===== src/rtl/cavlc_pkg.sv =====
// Shared types and constants for the CAVLC bitstream front end.
package cavlc_pkg;

    localparam int WIN_W     = 16;
    localparam int MAX_SHIFT = 16;

    typedef enum logic [1:0] {
        CMD_U    = 2'd0,
        CMD_UE   = 2'd1,
        CMD_SE   = 2'd2,
        CMD_RSVD = 2'd3
    } cmd_type_e;

    typedef enum logic [2:0] {
        ST_IDLE,
        ST_WAIT_CMD,
        ST_EXEC,
        ST_SUFFIX,
        ST_RSP
    } state_e;

    // Signed Exp-Golomb mapping: odd k -> (k+1)/2, even k -> -(k/2).
    // (k>>1)+1 equals (k+1)>>1 for odd k and cannot overflow 16 bits.
    function automatic logic [15:0] se_map(input logic [15:0] code_num);
        if (code_num[0]) begin
            se_map = (code_num >> 1) + 16'd1;
        end else begin
            se_map = 16'd0 - (code_num >> 1);
        end
    endfunction

endpackage


===== src/rtl/lzc16.sv =====
// Combinational leading-zero counter over a 16-bit window.
// count = 16 and all_zero = 1 when no bit is set.
module lzc16
    import cavlc_pkg::*;
(
    input  logic [WIN_W-1:0] win,
    output logic [4:0]       count,
    output logic             all_zero
);

    // Scan LSB to MSB so the highest set bit is the last one to write count.
    always_comb begin
        count = 5'd16;
        for (int i = 0; i < WIN_W; i++) begin
            if (win[i]) begin
                count = 5'(WIN_W - 1 - i);
            end
        end
    end

    assign all_zero = (win == '0);

endmodule


===== src/rtl/bitstream_read_ctrl.sv =====
// Command sequencer above the barrel shifter: executes u(n), ue(v) and
// se(v) reads against the 16-bit lookahead window and returns the decoded
// value on a valid/ready response channel. Sole owner of shift requests.
module bitstream_read_ctrl
    import cavlc_pkg::*;
(
    input  logic        Clk,
    input  logic        nReset,
    input  logic        Enable,
    input  logic        ShifterReady,
    input  logic [15:0] BitstreamShifted,
    output logic        ShiftEn,
    output logic [4:0]  NumShift,
    input  logic        CmdValid,
    output logic        CmdReady,
    input  logic [1:0]  CmdType,
    input  logic [4:0]  CmdLen,
    output logic        RspValid,
    input  logic        RspReady,
    output logic [15:0] RspData,
    output logic        Error
);

    state_e      state_q,     state_d;
    cmd_type_e   cmd_type_q,  cmd_type_d;
    logic [4:0]  cmd_len_q,   cmd_len_d;
    logic [3:0]  lz_q,        lz_d;
    logic [15:0] rsp_data_q,  rsp_data_d;
    logic        rsp_valid_q, rsp_valid_d;
    logic        error_q,     error_d;

    logic        shift_en;
    logic [4:0]  num_shift;
    logic        cmd_ready;
    logic [4:0]  lz;
    logic        win_zero;
    logic [15:0] info;
    logic [15:0] code_num;

    lzc16 u_lzc (
        .win      (BitstreamShifted),
        .count    (lz),
        .all_zero (win_zero)
    );

    // Exp-Golomb suffix value: prefix length lz_q was consumed in EXEC, so
    // the window now starts with the lz_q info bits.
    assign info     = BitstreamShifted >> (5'd16 - {1'b0, lz_q});
    assign code_num = (16'd1 << lz_q) - 16'd1 + info;

    // Next-state, shift request and response capture.
    // NOTE: every signal written here gets a default first so no path can
    // leave it unassigned and infer a latch.
    always_comb begin
        state_d     = state_q;
        cmd_type_d  = cmd_type_q;
        cmd_len_d   = cmd_len_q;
        lz_d        = lz_q;
        rsp_data_d  = rsp_data_q;
        rsp_valid_d = rsp_valid_q;
        error_d     = error_q;
        shift_en    = 1'b0;
        num_shift   = 5'd0;
        cmd_ready   = 1'b0;

        if (!Enable) begin
            state_d     = ST_IDLE;
            rsp_valid_d = 1'b0;
            rsp_data_d  = '0;
            error_d     = 1'b0;
        end else if (state_q != ST_IDLE && !ShifterReady) begin
            // Window no longer trustworthy: drop whatever is in flight.
            state_d     = ST_IDLE;
            rsp_valid_d = 1'b0;
        end else begin
            unique case (state_q)
                ST_IDLE: begin
                    if (ShifterReady) state_d = ST_WAIT_CMD;
                end
                ST_WAIT_CMD: begin
                    cmd_ready = 1'b1;
                    if (CmdValid) begin
                        cmd_type_d = cmd_type_e'(CmdType);
                        cmd_len_d  = CmdLen;
                        state_d    = ST_EXEC;
                    end
                end
                ST_EXEC: begin
                    state_d     = ST_RSP;
                    rsp_valid_d = 1'b1;
                    rsp_data_d  = '0;
                    unique case (cmd_type_q)
                        CMD_U: begin
                            if (cmd_len_q > 5'(MAX_SHIFT)) begin
                                error_d = 1'b1;
                            end else if (cmd_len_q != 5'd0) begin
                                shift_en   = 1'b1;
                                num_shift  = cmd_len_q;
                                rsp_data_d = BitstreamShifted >> (5'd16 - cmd_len_q);
                            end
                        end
                        CMD_UE, CMD_SE: begin
                            if (win_zero) begin
                                error_d = 1'b1;
                            end else begin
                                shift_en  = 1'b1;
                                num_shift = lz + 5'd1;
                                lz_d      = lz[3:0];
                                if (lz != 5'd0) begin
                                    state_d     = ST_SUFFIX;
                                    rsp_valid_d = 1'b0;
                                end
                            end
                        end
                        default: begin
                            error_d = 1'b1;
                        end
                    endcase
                end
                ST_SUFFIX: begin
                    shift_en    = 1'b1;
                    num_shift   = {1'b0, lz_q};
                    rsp_data_d  = (cmd_type_q == CMD_SE) ? se_map(code_num) : code_num;
                    rsp_valid_d = 1'b1;
                    state_d     = ST_RSP;
                end
                ST_RSP: begin
                    if (RspReady) begin
                        rsp_valid_d = 1'b0;
                        state_d     = ST_WAIT_CMD;
                    end
                end
                default: begin
                    state_d = ST_IDLE;
                end
            endcase
        end
    end

    // State and registered outputs.
    // NOTE: sequential state uses non-blocking assignments so every flop
    // samples the pre-edge value of its neighbours.
    always_ff @(posedge Clk or negedge nReset) begin
        if (!nReset) begin
            state_q     <= ST_IDLE;
            cmd_type_q  <= CMD_U;
            cmd_len_q   <= '0;
            lz_q        <= '0;
            rsp_data_q  <= '0;
            rsp_valid_q <= 1'b0;
            error_q     <= 1'b0;
        end else begin
            state_q     <= state_d;
            cmd_type_q  <= cmd_type_d;
            cmd_len_q   <= cmd_len_d;
            lz_q        <= lz_d;
            rsp_data_q  <= rsp_data_d;
            rsp_valid_q <= rsp_valid_d;
            error_q     <= error_d;
        end
    end

    assign ShiftEn  = shift_en;
    assign NumShift = shift_en ? num_shift : 5'd0;
    assign CmdReady = cmd_ready;
    assign RspValid = rsp_valid_q;
    assign RspData  = rsp_data_q;
    assign Error    = error_q;

endmodule


===== config.mk =====
export PLATFORM = asap7
export DESIGN_NAME = bitstream_read_ctrl
export DESIGN_NICKNAME = d
export VERILOG_FILES = /design/src/rtl/cavlc_pkg.sv /design/src/rtl/lzc16.sv /design/src/rtl/bitstream_read_ctrl.sv
export SDC_FILE = /design/constraint.sdc
export NUM_CORES = 1
export LEC_CHECK = 0
export ABC_AREA = 1
export BUFFER_PORTS_ARGS = -buffer_cell BUFx2_ASAP7_75t_R
export CELL_PAD_IN_SITES_DETAIL_PLACEMENT = 0
export CELL_PAD_IN_SITES_GLOBAL_PLACEMENT = 2
export CORE_MARGIN = 1
export CORE_UTILIZATION = 42
export CORNER = WC
export CTS_CLUSTER_SIZE = 30
export DETAILED_ROUTE_END_ITERATION = 7
export GPL_ROUTABILITY_DRIVEN = 0
export PLACE_DENSITY_LB_ADDON = 0.1
export SYNTH_ARGS = -nofsm -noshare
export SYNTH_HDL_FRONTEND = slang
export SYNTH_HIERARCHICAL = 1
export SYNTH_MINIMUM_KEEP_SIZE = 0
export SYNTH_SLANG_ARGS = --single-unit
export TNS_END_PERCENT = 1

===== constraint.sdc =====
# times in ps, capacitances in fF
create_clock -name Clk -period 1593 [get_ports Clk]
set_input_delay 318.6 -clock Clk [delete_from_list [all_inputs] [get_ports Clk]]
set_output_delay 318.6 -clock Clk [all_outputs]
set_load 1 [all_outputs]

### Yosys cells after proc, flatten, opt, wreduce, memory -nomap -nowiden

Index checks and enable logic that the tools add are counted.

* register bits: 32
* input port bits: 29
* output and inout bits: 25
* word-level logic and storage cells: 114

* add/sub/neg operators: 7
* $lt $le $gt $ge: 1
* eq/ne operators: 15
* shifts and indexed selects: 3
* muxes and demuxes: 64
* bitwise gates (word level): 2
* reduce and logical (&&, ||, !) cells: 15

Operators by type and width (count)
* 2-to-1 mux 16 bit: 7
* 2-to-1 mux 5 bit: 22
* case mux 16 bit (2 select lines): 1
* >> shifter 16 x 5 -> 16 bit: 2
* 2-to-1 mux 3 bit: 8
* case mux 5 bit (2 select lines): 2
* 2-to-1 mux 1 bit: 19
* adder 15 x 1 -> 16 bit, second input constant: 1
* adder 16 bit: 1
* zero test 16 bit: 1
* left shift 1 x 4 -> 16 bit, first input constant: 1
* subtractor 1 x 15 -> 16 bit, first input constant: 1
* subtractor 16 x 1 -> 16 bit, second input constant: 1
* case mux 3 bit (5 select lines): 1
* inequality test 4 bit, second input constant: 3
* nonzero test 5 bit: 2
* AND reduction 4 bit: 2
* == test 3 x 2 -> 1 bit, second input constant: 2
* case mux 1 bit (2 select lines): 3
* adder 5 x 1 -> 5 bit, second input constant: 1
* > comparator 5 bit, second input constant: 1
* inequality test 5 x 1 -> 1 bit, second input constant: 1
* AND reduction 5 bit: 1
* subtractor 5 x 4 -> 5 bit, first input constant: 1
* 20 further kinds: 22

### Logic depth before layout (Yosys ltp)

Gate-level depths: netlist (run 1).

* word-level depth: 23
* gate-level depth with buffers: 25
* depth with buffers taken out: 23

### By module

Netlist (run 1), hierarchy kept.

Modules (own cells, without submodules)
* bitstream_read_ctrl: times used 1, cells each 847, area an instance 91.606 um^2, seq. area each 12.131 um^2
* lzc16: times used 1, cells each 42, area an instance 3.820 um^2, seq. area each 0.000 um^2

### Worst setup path after synthesis (run 1)

No wires, ideal clock.

* kind: input -> register
* start: in BitstreamShifted[15]
* end: reg rsp_data_q[10] (netlist: RspData[10])
* library setup time: 39.2 ps
* arrival: 998.0 ps
* required time: 1553.8 ps
* path slack: 555.8 ps
* stages on the path: 20
* buffers on the path: 0
* cells stage by stage: INVx1 -> NOR2x1 -> OAI21x1 -> AOI21x1 -> OAI21x1 -> NAND3x2 -> NAND2x2 -> FAx1 -> AOI21x1 -> NAND3x1 -> NOR2x1 -> NAND3x1 -> NOR2x2 -> NAND2x2 -> AOI21x1 -> OA21x2 -> XOR2x2 -> NAND2x1 -> AOI21x1 -> OAI21x1

* word-level cells in the longest chain between the ends: 8
* elaborated cells between the ends (all ways): 13
* those cells by class: add/sub (3); shift (2); mux (8)

RTL lines
* from (decl): line bitstream_read_ctrl.sv:11 `input logic [15:0] BitstreamShifted,`
* >> shifter 16 x 5 -> 16 bit: line bitstream_read_ctrl.sv:48 `assign info = BitstreamShifted >> (5'd16 - {1'b0, lz_q});`
* adder 16 bit: line bitstream_read_ctrl.sv:49 `assign code_num = (16'd1 << lz_q) - 16'd1 + info;`
* subtractor 1 x 15 -> 16 bit / adder 15 x 1 -> 16 bit (equally long branches): line cavlc_pkg.sv:28, cavlc_pkg.sv:26
* 2-to-1 mux 16 bit: line cavlc_pkg.sv:25 `if (code_num[0]) begin`
* 2-to-1 mux 16 bit: line bitstream_read_ctrl.sv:123 `rsp_data_d = (cmd_type_q == CMD_SE) ? se_map(code_num) : code_num;`
* case mux 16 bit (2 select lines) *: line bitstream_read_ctrl.sv:76 `unique case (state_q)`
* 2-to-1 mux 16 bit *: line bitstream_read_ctrl.sv:71 `end else if (state_q != ST_IDLE && !ShifterReady) begin`
* 2-to-1 mux 16 bit *: line bitstream_read_ctrl.sv:66 `if (!Enable) begin`
* to (signal assigned): line bitstream_read_ctrl.sv:157 `rsp_data_q <= rsp_data_d;`
* to (decl): line bitstream_read_ctrl.sv:28 `logic [15:0] rsp_data_q, rsp_data_d;`

Every way passes the cells marked *; elsewhere a longest branch is shown, timed or not. The select of a mux whose other input is x is not followed.
A chain may end at the register's enable or synchronous reset.

### Final worst setup path (run 1)

* start: reg lz_q[0]
* end: reg rsp_data_q[10] (netlist: RspData[10])

* word-level cells in the longest chain between the ends: 9
* elaborated cells between the ends (all ways): 12
* those cells by class: add/sub (5); shift (2); mux (5)

RTL lines
* from (decl): line bitstream_read_ctrl.sv:27 `logic [3:0] lz_q, lz_d;`
* from (signal assigned): line bitstream_read_ctrl.sv:156 `lz_q <= lz_d;`
* subtractor 5 x 4 -> 5 bit / left shift 1 x 4 -> 16 bit (equally long branches): line bitstream_read_ctrl.sv:48, bitstream_read_ctrl.sv:49
* >> shifter 16 x 5 -> 16 bit / subtractor 16 x 1 -> 16 bit (equally long branches): line bitstream_read_ctrl.sv:48, bitstream_read_ctrl.sv:49
* adder 16 bit *: line bitstream_read_ctrl.sv:49
* subtractor 1 x 15 -> 16 bit / adder 15 x 1 -> 16 bit (equally long branches): line cavlc_pkg.sv:28, cavlc_pkg.sv:26
* 2-to-1 mux 16 bit: line cavlc_pkg.sv:25
* 2-to-1 mux 16 bit *: line bitstream_read_ctrl.sv:123
* case mux 16 bit (2 select lines) *: line bitstream_read_ctrl.sv:76
* 2-to-1 mux 16 bit *: line bitstream_read_ctrl.sv:71
* 2-to-1 mux 16 bit *: line bitstream_read_ctrl.sv:66

Marks and branches as above.

==> impl_metrics.json, run 1 <==
{
  "crit_family": "buffers and inverters",
  "cts_tree": "done",
  "die_h_um": 17.07,
  "critPathMaxFanout": 31,
  "grtUsagem3_pct": 22.08,
  "yosys_register_bits": 32,
  "synth_cells": 889,
  "path_cells": "BUFx2, INVx1, AND2x2, OAI21x1, AOI21x1, OAI21x1, INVx1, NOR2x2, NAND2x2, FAx1, AOI21x1, NAND3x1, NOR2x1, NAND3x1, NOR2x2, NAND2x2, AOI21x1, OA21x2, XOR2x2, NAND2x1, AOI21x1, OAI21x1",
  "dr.pass1.iters": 4,
  "gr-usage-all-layers_pct": 10.05,
  "grt_pass1_wl_um": 3716,
  "maxSlewHeadroom_pct": 28.32,
  "dieWidth_um": 17.07,
  "cts.htree.levels": 2,
  "timing.rr.start": "lz_q[0]",
  "drive_gt1_share_pct": 23.44,
  "nets": 976,
  "grt_overflow": 0,
  "setup_viol": 0,
  "place_hpwl_um": 1989,
  "numPortBuffers": 53,
  "min_path_type": "register to register",
  "num_rows": 55,
  "path_buf_inv": 3,
  "ant_nets": 0,
  "syn_area_sq_um": 95.43,
  "drv_slew": 0,
  "yosysTopAreaCell": "OAI21x1",
  "final.setup_skew_ps": 4.565,
  "avgSynthCellArea_sq_um": 0.1073,
  "slowest_stage": "DFFASRHQNx1",
  "reg2reg_to": "RspData[10]",
  "yosys.area.top_type_share_pct": 13.08,
  "critical_path_class": "register to register",
  "use_m4_pct": 1.624,
  "coreArea_sq_um": 222.9,
  "numCtsBuffers": 5,
  "die-area_sq_um": 291.5,
  "end_kind": "register",
  "worst-r2r-setup-slack_ps": 365,
  "clk_path_buf_depth": 2,
  "drv_cap": 0,
  "viasPerCell": 7.194,
  "grt_busiest_layer": "M2",
  "synth.area.top_cells": "OAI21x1 13%, DFFASRHQNx1 13%, NOR2x1 9.6%",
  "cts_setup_buffers": 0,
  "startpoint_type": "register",
  "setup.worst_path.start": "lz_q[0]",
  "worst_pin_slew_ps": 229.4,
  "synthArstFlopShare_pct": 100.0,
  "min_path_cells": 1,
  "insertedDiodeCount": 0,
  "initial_core_util_pct": 42.81,
  "fmax_mhz": 814.4,
  "use_m2_pct": 23.52,
  "clk_latency_ps": 81,
  "synth.distinct_cells": 41,
  "path_common_cell": "AOI21x1",
  "synth_commonest_cells": "118 x INVx1, 107 x OAI21x1, 105 x NOR2x1, 83 x NAND2x1, 69 x AO21x1",
  "arrival_ps": 1275,
  "ctsHoldBuffers": 0,
  "drc_errors": 0,
  "endpoint": "RspData[10]",
  "fin_crit_ps": 1228,
  "reg2regPathDepth": 22,
  "setup_tns_ps": 0,
  "synth-main-ff-cell": "DFFASRHQNx1",
  "slowest_delay_ps": 151,
  "drt-wirelength-per-cell_um": 2.240,
  "area_growth_pct": 6.325,
  "num_vias": 7604,
  "yosysMostFrequentCell": "INVx1",
  "cts_root_buf": "BUFx4",
  "grt_setup_unrepaired": "no",
  "cts_resized": 0,
  "ios": 54,
  "wl_um": 2368,
  "status": "complete, no violations",
  "yosysSeqAreaShare_pct": 12.71,
  "cts_sinks": 32,
  "worstSetupPathDepth": 22,
  "drtIter0Drc": 81,
  "grt_max_degree": 33,
  "clk_transition_reported_paths_ps": 34,
  "fin_crit_sh_pct": 77.08,
  "yosysWarnings": 33,
  "cp.required_ps": 1640,
  "grt_pass1_vias": 7097,
  "hold_viol_final": 0
}
[metal layers]
metal / wire length [um] / part of all wire, %
M2: 964 / 41
M7: 0 / 0
M6: 0 / 0
M3: 1241 / 52
M4: 122 / 5.2
M5: 39 / 1.6
[registers in the layout (all words and copies together), names as in the netlist]
name / count
Error: 1
RspData: 16
cmd_type_q: 2
cmd_len_q: 5
state_q: 3
RspValid: 1
lz_q: 4
[stage by stage]
stage | cell area, sq um | worst slack (ps) | util (%) | hold WS [ps] | cells
3_5_place_dp | 100.6 | 368.3 | 45.12 | 83.56 | 1049
6_report | 101.5 | 365.1 | 45.51 | 82.44 | 1057
4_1_cts | 101.5 | 364.8 | 45.51 | 83.33 | 1057
3_3_place_gp | 100.6 | 389.9 | 45.12 | 82.02 | 1049
2_1_floorplan | 96.78 | 555.8 | - | 79.69 | 920
5_1_grt | 101.5 | 299.1 | 45.51 | 86.68 | 1057
[area by class of cell]
cell class,instances,area [sq um]
clock buffer,6,0.7144
clock inverter,2,0.1604
fill,1299,121.5
inverter,127,5.701
multi-input combinational,691,73.99
sequential,32,12.13
tap,110,3.208
tie,32,1.400
timing repair buffer,57,4.155
[cell usage in the layout, fill, tap and decap left out, types with 5 or more instances in the layout]
| cell | instances |
|---|---|
| NAND3x1 | 15 |
| BUFx2 | 57 |
| OR3x1 | 11 |
| OAI21x1 | 107 |
| NOR3x1 | 8 |
| NAND2x1 | 83 |
| AOI21x1 | 68 |
| AO32x1 | 11 |
| OA21x2 | 27 |
| OAI22x1 | 8 |
| BUFx4 | 5 |
| DFFASRHQNx1 | 32 |
| TIEHIx1 | 32 |
| OR2x2 | 5 |
| XOR2x2 | 32 |
| AO22x1 | 9 |
| XNOR2x2 | 5 |
| AND3x1 | 34 |
| NAND2x2 | 9 |
| INVx1 | 118 |
| INVx2 | 8 |
| AO21x1 | 69 |
| NOR2x1 | 105 |
| AND2x2 | 55 |
[kinds of logic (layout without fill, tap and decap cells)]
| kind of cell | count (synthesis) | count (layout) | share of synthesized area (%) |
|---|---|---|---|
| buffers and inverters | 165 | 192 | 9.702 |
| other | 1 | 32 | 0.04584 |
| flip-flops | 32 | 32 | 12.71 |
| adder cells (fa/ha/maj) | 1 | 1 | 0.2139 |
| AND/OR/NAND/NOR | 343 | 343 | 35.08 |
| XOR/XNOR | 37 | 37 | 6.218 |
| AO/OA/AOI/OAI | 310 | 310 | 36.03 |
[worst reg2reg max path, stage delays in order, from the launching register on]
cell and delay [ps]:
DFFASRHQNx1 151, BUFx2 136, INVx1 136, AND2x2 70, OAI21x1 30, AOI21x1 32, OAI21x1 34, INVx1 28
NOR2x2 38, NAND2x2 31, FAx1 144, AOI21x1 58, NAND3x1 26, NOR2x1 23, NAND3x1 23, NOR2x2 30
NAND2x2 20, AOI21x1 39, OA21x2 45, XOR2x2 41, NAND2x1 18, AOI21x1 21, OAI21x1 19
[how the worst min path moves through the flow]
stage / to / slack (ps) / from
finish: RspValid / 82 / RspValid
global placement: RspValid / 82 / RspValid
global route: RspValid / 87 / RspValid
detailed placement: RspValid / 84 / RspValid
floorplan: RspValid / 80 / RspValid
CTS: RspValid / 83 / RspValid
Power of run 1 is left out: the tool's default activity adds up to more than one toggle a clock period on the data nets, which glitch-free logic cannot reach.
==> inputs of run 2 (changes only) <==
- CORE_UTILIZATION: 42 -> 39
- clock period: 1593 -> 1230 ps (I/O delays scaled with it)
==> impl_metrics.json, run 2 (synthesis gave the netlist of run 1 again) <==
{
  "final_cell_mix": "118 x INVx1, 107 x OAI21x1, 105 x NOR2x1",
  "drc_errors": 0,
  "cts_sinks": 32,
  "numPortBuffers": 53,
  "drt-wirelength-per-cell_um": 2.263,
  "critPathMaxFanout": 13,
  "grt_pass1_vias": 7056,
  "hold_start": "RspData[8]",
  "fin_crit_ps": 1113,
  "multi_input_area_sq_um": 73.99,
  "startpoint_type": "register",
  "cts_resized": 0,
  "maxSlewHeadroom_pct": 28.90,
  "grt_overflow": 0,
  "ant_nets": 0,
  "initial_core_util_pct": 39.73,
  "insertedDiodeCount": 0,
  "drv_cap": 0,
  "area_growth_pct": 6.829,
  "dr.pass1.iters": 3,
  "arrival_ps": 1159,
  "dieWidth_um": 17.64,
  "final.setup_skew_ps": 5.387,
  "viasPerCell": 7.208,
  "num_vias": 7684,
  "hold_viol_final": 0,
  "post-place-cells": 1058,
  "grt_max_degree": 33,
  "clk_path_buf_depth": 2,
  "setup.worst_path.start": "lz_q[0]",
  "end_kind": "register",
  "path_cells": "INVx1, NOR2x1, NAND2x1, AOI21x1, OAI21x1, INVx1, NOR2x2, NAND2x2, FAx1, AOI21x1, NAND3x1, NOR2x1, NAND3x1, NOR2x2, NAND2x2, AOI21x1, OA21x2, XOR2x2, NAND2x1, AOI21x1, OAI21x1",
  "worst_pin_slew_ps": 227.5,
  "final_cells": 1066,
  "setup_viol": 0,
  "num_rows": 57,
  "path_common_cell": "AOI21x1",
  "coreArea_sq_um": 240.2,
  "regArea_sq_um": 12.13,
  "slowest_stage": "DFFASRHQNx1",
  "cts_setup_buffers": 0,
  "fin_crit_sh_pct": 90.48,
  "final_common_cell": "INVx1",
  "largest_reg_flops": 16,
  "ios": 54,
  "die-area_sq_um": 311.2,
  "reg2regPathDepth": 21,
  "timing.rr.start": "lz_q[0]",
  "fin_ws_ps": 117.1,
  "min_path_type": "register to register",
  "fillers": 1346,
  "gr-usage-all-layers_pct": 9.570,
  "drv_slew": 0,
  "numCtsBuffers": 5,
  "cts_tree": "done",
  "cp.required_ps": 1276,
  "min_path_cells": 1,
  "slowest_delay_ps": 157,
  "clk_latency_ps": 82,
  "cts_root_buf": "BUFx4",
  "setup_tns_ps": 0,
  "wl_um": 2412,
  "nets": 981,
  "status": "complete, no violations",
  "ctsHoldBuffers": 0,
  "drtIter0Drc": 105,
  "fmax_mhz": 898.5,
  "dpl_worst_slack_ps": 116.8,
  "critical_path_class": "register to register",
  "place_hpwl_um": 2042,
  "clk_transition_reported_paths_ps": 36,
  "grt_setup_unrepaired": "no",
  "die_h_um": 17.64,
  "cts.htree.levels": 2,
  "grt_pass1_wl_um": 3755,
  "drive_gt1_share_pct": 23.84
}
[run 2: per-layer routing]
layer	vias up	wire, um	global-route usage [%]
M2	4305	1012	23.29
M1	3042	-	-
M4	37	122	1.248
M6	0	0	0
M3	300	1232	20.32
M7	-	0	0
M5	0	45	1.239
[run 2: through the flow]
step / hold WS (ps) / cell area (sq um) / utilization [%]
floorplan: 79.69 / 96.78 / -
global placement: 84.30 / 101.1 / 42.08
detailed placement: 84.11 / 101.1 / 42.08
CTS: 83.76 / 101.9 / 42.45
global route: 87.85 / 101.9 / 42.45
finish: 84.14 / 101.9 / 42.45
[run 2: worst paths after layout]
kind | slack (ps) | end
worst max register to register | 117 | RspData[10]
min in group asynchronous | 204 | RspData[3]
worst min register to register | 84 | RspData[8]
worst max-delay path | 117 | RspData[10]
worst min-delay path | 84 | RspData[8]
max in group asynchronous | 976 | lz_q[2]
[run 2: worst max-delay path: cells and delay by family (launching register included)]
kind	cells	cell delay (ps)
AOI/OAI and AO/OA	7	251
xor gates and xnor gates	1	41
adders and majority gates	1	146
buffers and inverters	2	156
DFF	1	157
and+or+nand+nor	10	319
[run 2: cell type report]
cell class / count / share of cell area (%)
inverters: 127 / 5.592
clock buffers: 6 / 0.7008
multi-input cells: 691 / 72.58
clock inverters: 2 / 0.1573
flip-flops and latches: 32 / 11.90
well taps: 114 / 3.261
repair buffers: 62 / 4.434
tie cells: 32 / 1.373
Power of run 2 is left out for the same reason.
==> inputs of run 3 (changes only) <==
- PLACE_DENSITY: default -> 0.83
- PLACE_DENSITY_LB_ADDON: 0.1 -> default
==> impl_metrics.json, run 3 (synthesis gave the netlist of run 1 again) <==
{
  "drc_errors": 0,
  "status": "complete, no violations",
  "maxSlewHeadroom_pct": 27.49,
  "drt-wirelength-per-cell_um": 2.179,
  "ctsHoldBuffers": 0,
  "wl_um": 2323,
  "critPathMaxFanout": 13,
  "nets": 981,
  "fin_crit_ps": 1114,
  "die-area_sq_um": 311.2,
  "die_h_um": 17.64,
  "cts_setup_buffers": 0,
  "startpoint_type": "register",
  "dr_wl_m3_um": 1119,
  "insertedDiodeCount": 0,
  "initial_core_util_pct": 39.73,
  "cts_sinks": 32,
  "ant_nets": 0,
  "fillers": 1373,
  "cts_tree": "done",
  "drv_slew": 0,
  "cp.required_ps": 1277,
  "dieWidth_um": 17.64,
  "path_buf_inv": 2,
  "clk_latency_ps": 82,
  "clk_transition_reported_paths_ps": 33,
  "place_hpwl_um": 1940,
  "grt_max_degree": 33,
  "arrival_ps": 1161,
  "grt_pass1_vias": 6922,
  "end_kind": "register",
  "ios": 54,
  "num_rows": 57,
  "hold_start": "RspData[9]",
  "drive_gt1_share_pct": 23.84,
  "cts_root_buf": "BUFx4",
  "clk_path_buf_depth": 2,
  "wl_m4_um": 156,
  "area_growth_pct": 6.829,
  "fmax_mhz": 897.6,
  "setup_tns_ps": 0,
  "slowest_delay_ps": 160,
  "slowest_stage": "DFFASRHQNx1",
  "crit_family": "simple AND/OR/NAND/NOR gates",
  "path_cells": "INVx1, NOR2x1, NAND2x1, AOI21x1, OAI21x1, INVx1, NOR2x2, NAND2x2, FAx1, AOI21x1, NAND3x1, NOR2x1, NAND3x1, NOR2x2, NAND2x2, AOI21x1, OA21x2, XOR2x2, NAND2x1, AOI21x1, OAI21x1",
  "coreArea_sq_um": 240.2,
  "numPortBuffers": 53,
  "worst-r2r-setup-slack_ps": 116,
  "viasPerCell": 7.164,
  "timing.rr.start": "lz_q[0]",
  "final_cell_mix": "118 x INVx1, 107 x OAI21x1, 105 x NOR2x1",
  "drtIter0Drc": 95,
  "grt_pass1_wl_um": 3585,
  "grt_setup_unrepaired": "no",
  "drv_cap": 0,
  "wl_m2_um": 1010,
  "path_common_cell": "AOI21x1",
  "final_common_cell": "INVx1",
  "min_path_type": "register to register",
  "numCtsBuffers": 5,
  "worst_pin_slew_ps": 232.0,
  "grt_overflow": 0,
  "hold_viol_final": 0,
  "num_vias": 7637,
  "setup_viol": 0,
  "final_util_pct": 42.45,
  "gr-usage-all-layers_pct": 9.059,
  "largest_reg_flops": 16,
  "critical_path_class": "register to register",
  "final.setup_skew_ps": 5.481,
  "setup.worst_path.start": "lz_q[0]",
  "fin_crit_sh_pct": 90.58,
  "cts_resized": 0,
  "dr.pass1.iters": 4,
  "cts.htree.levels": 2
}
[run 3: cell counts in the layout (fill, tap and decap cells not counted)]
Identical to the previous run, type by type.
[run 3: cell type report]
cell class / count / area (sq um) / area share (%)
inverters: 127 / 5.701 / 5.592
well taps: 114 / 3.324 / 3.261
clock buffers: 6 / 0.7144 / 0.7008
repair buffers: 62 / 4.520 / 4.434
tie cells: 32 / 1.400 / 1.373
clock inverters: 2 / 0.1604 / 0.1573
flip-flops and latches: 32 / 12.13 / 11.90
multi-input cells: 691 / 73.99 / 72.58
[run 3: worst paths after layout]
kind,endpoint,cells past startpoint
hold reg to reg,RspData[9],1
setup / recovery,RspData[10],21
setup reg to reg,RspData[10],21
hold / removal,RspData[9],1
min in group asynchronous,RspData[9],1
max in group asynchronous,cmd_len_q[2],1
[run 3: stage by stage]
| stage | setup slack, ps | instance area, sq um | instances | hold slack, ps |
|---|---|---|---|---|
| final | 115.9 | 101.9 | 1066 | 84.06 |
| after floorplan | 265.4 | 96.78 | 920 | 79.69 |
| after global placement | 132.8 | 101.1 | 1058 | 83.53 |
| after global routing | 50.58 | 101.9 | 1066 | 86.59 |
| after detailed placement | 113.0 | 101.1 | 1058 | 85.14 |
| after CTS | 111.8 | 101.9 | 1066 | 84.89 |
[run 3: per-layer routing]
metal	up-vias	part of all wire, %	global-route usage [%]
M4	40	6.7	1.528
M1	3042	-	-
M7	-	0	0
M3	342	48	18.03
M2	4213	43	23.48
M5	0	1.5	0.8301
M6	0	0	0
Power of run 3 is left out for the same reason.
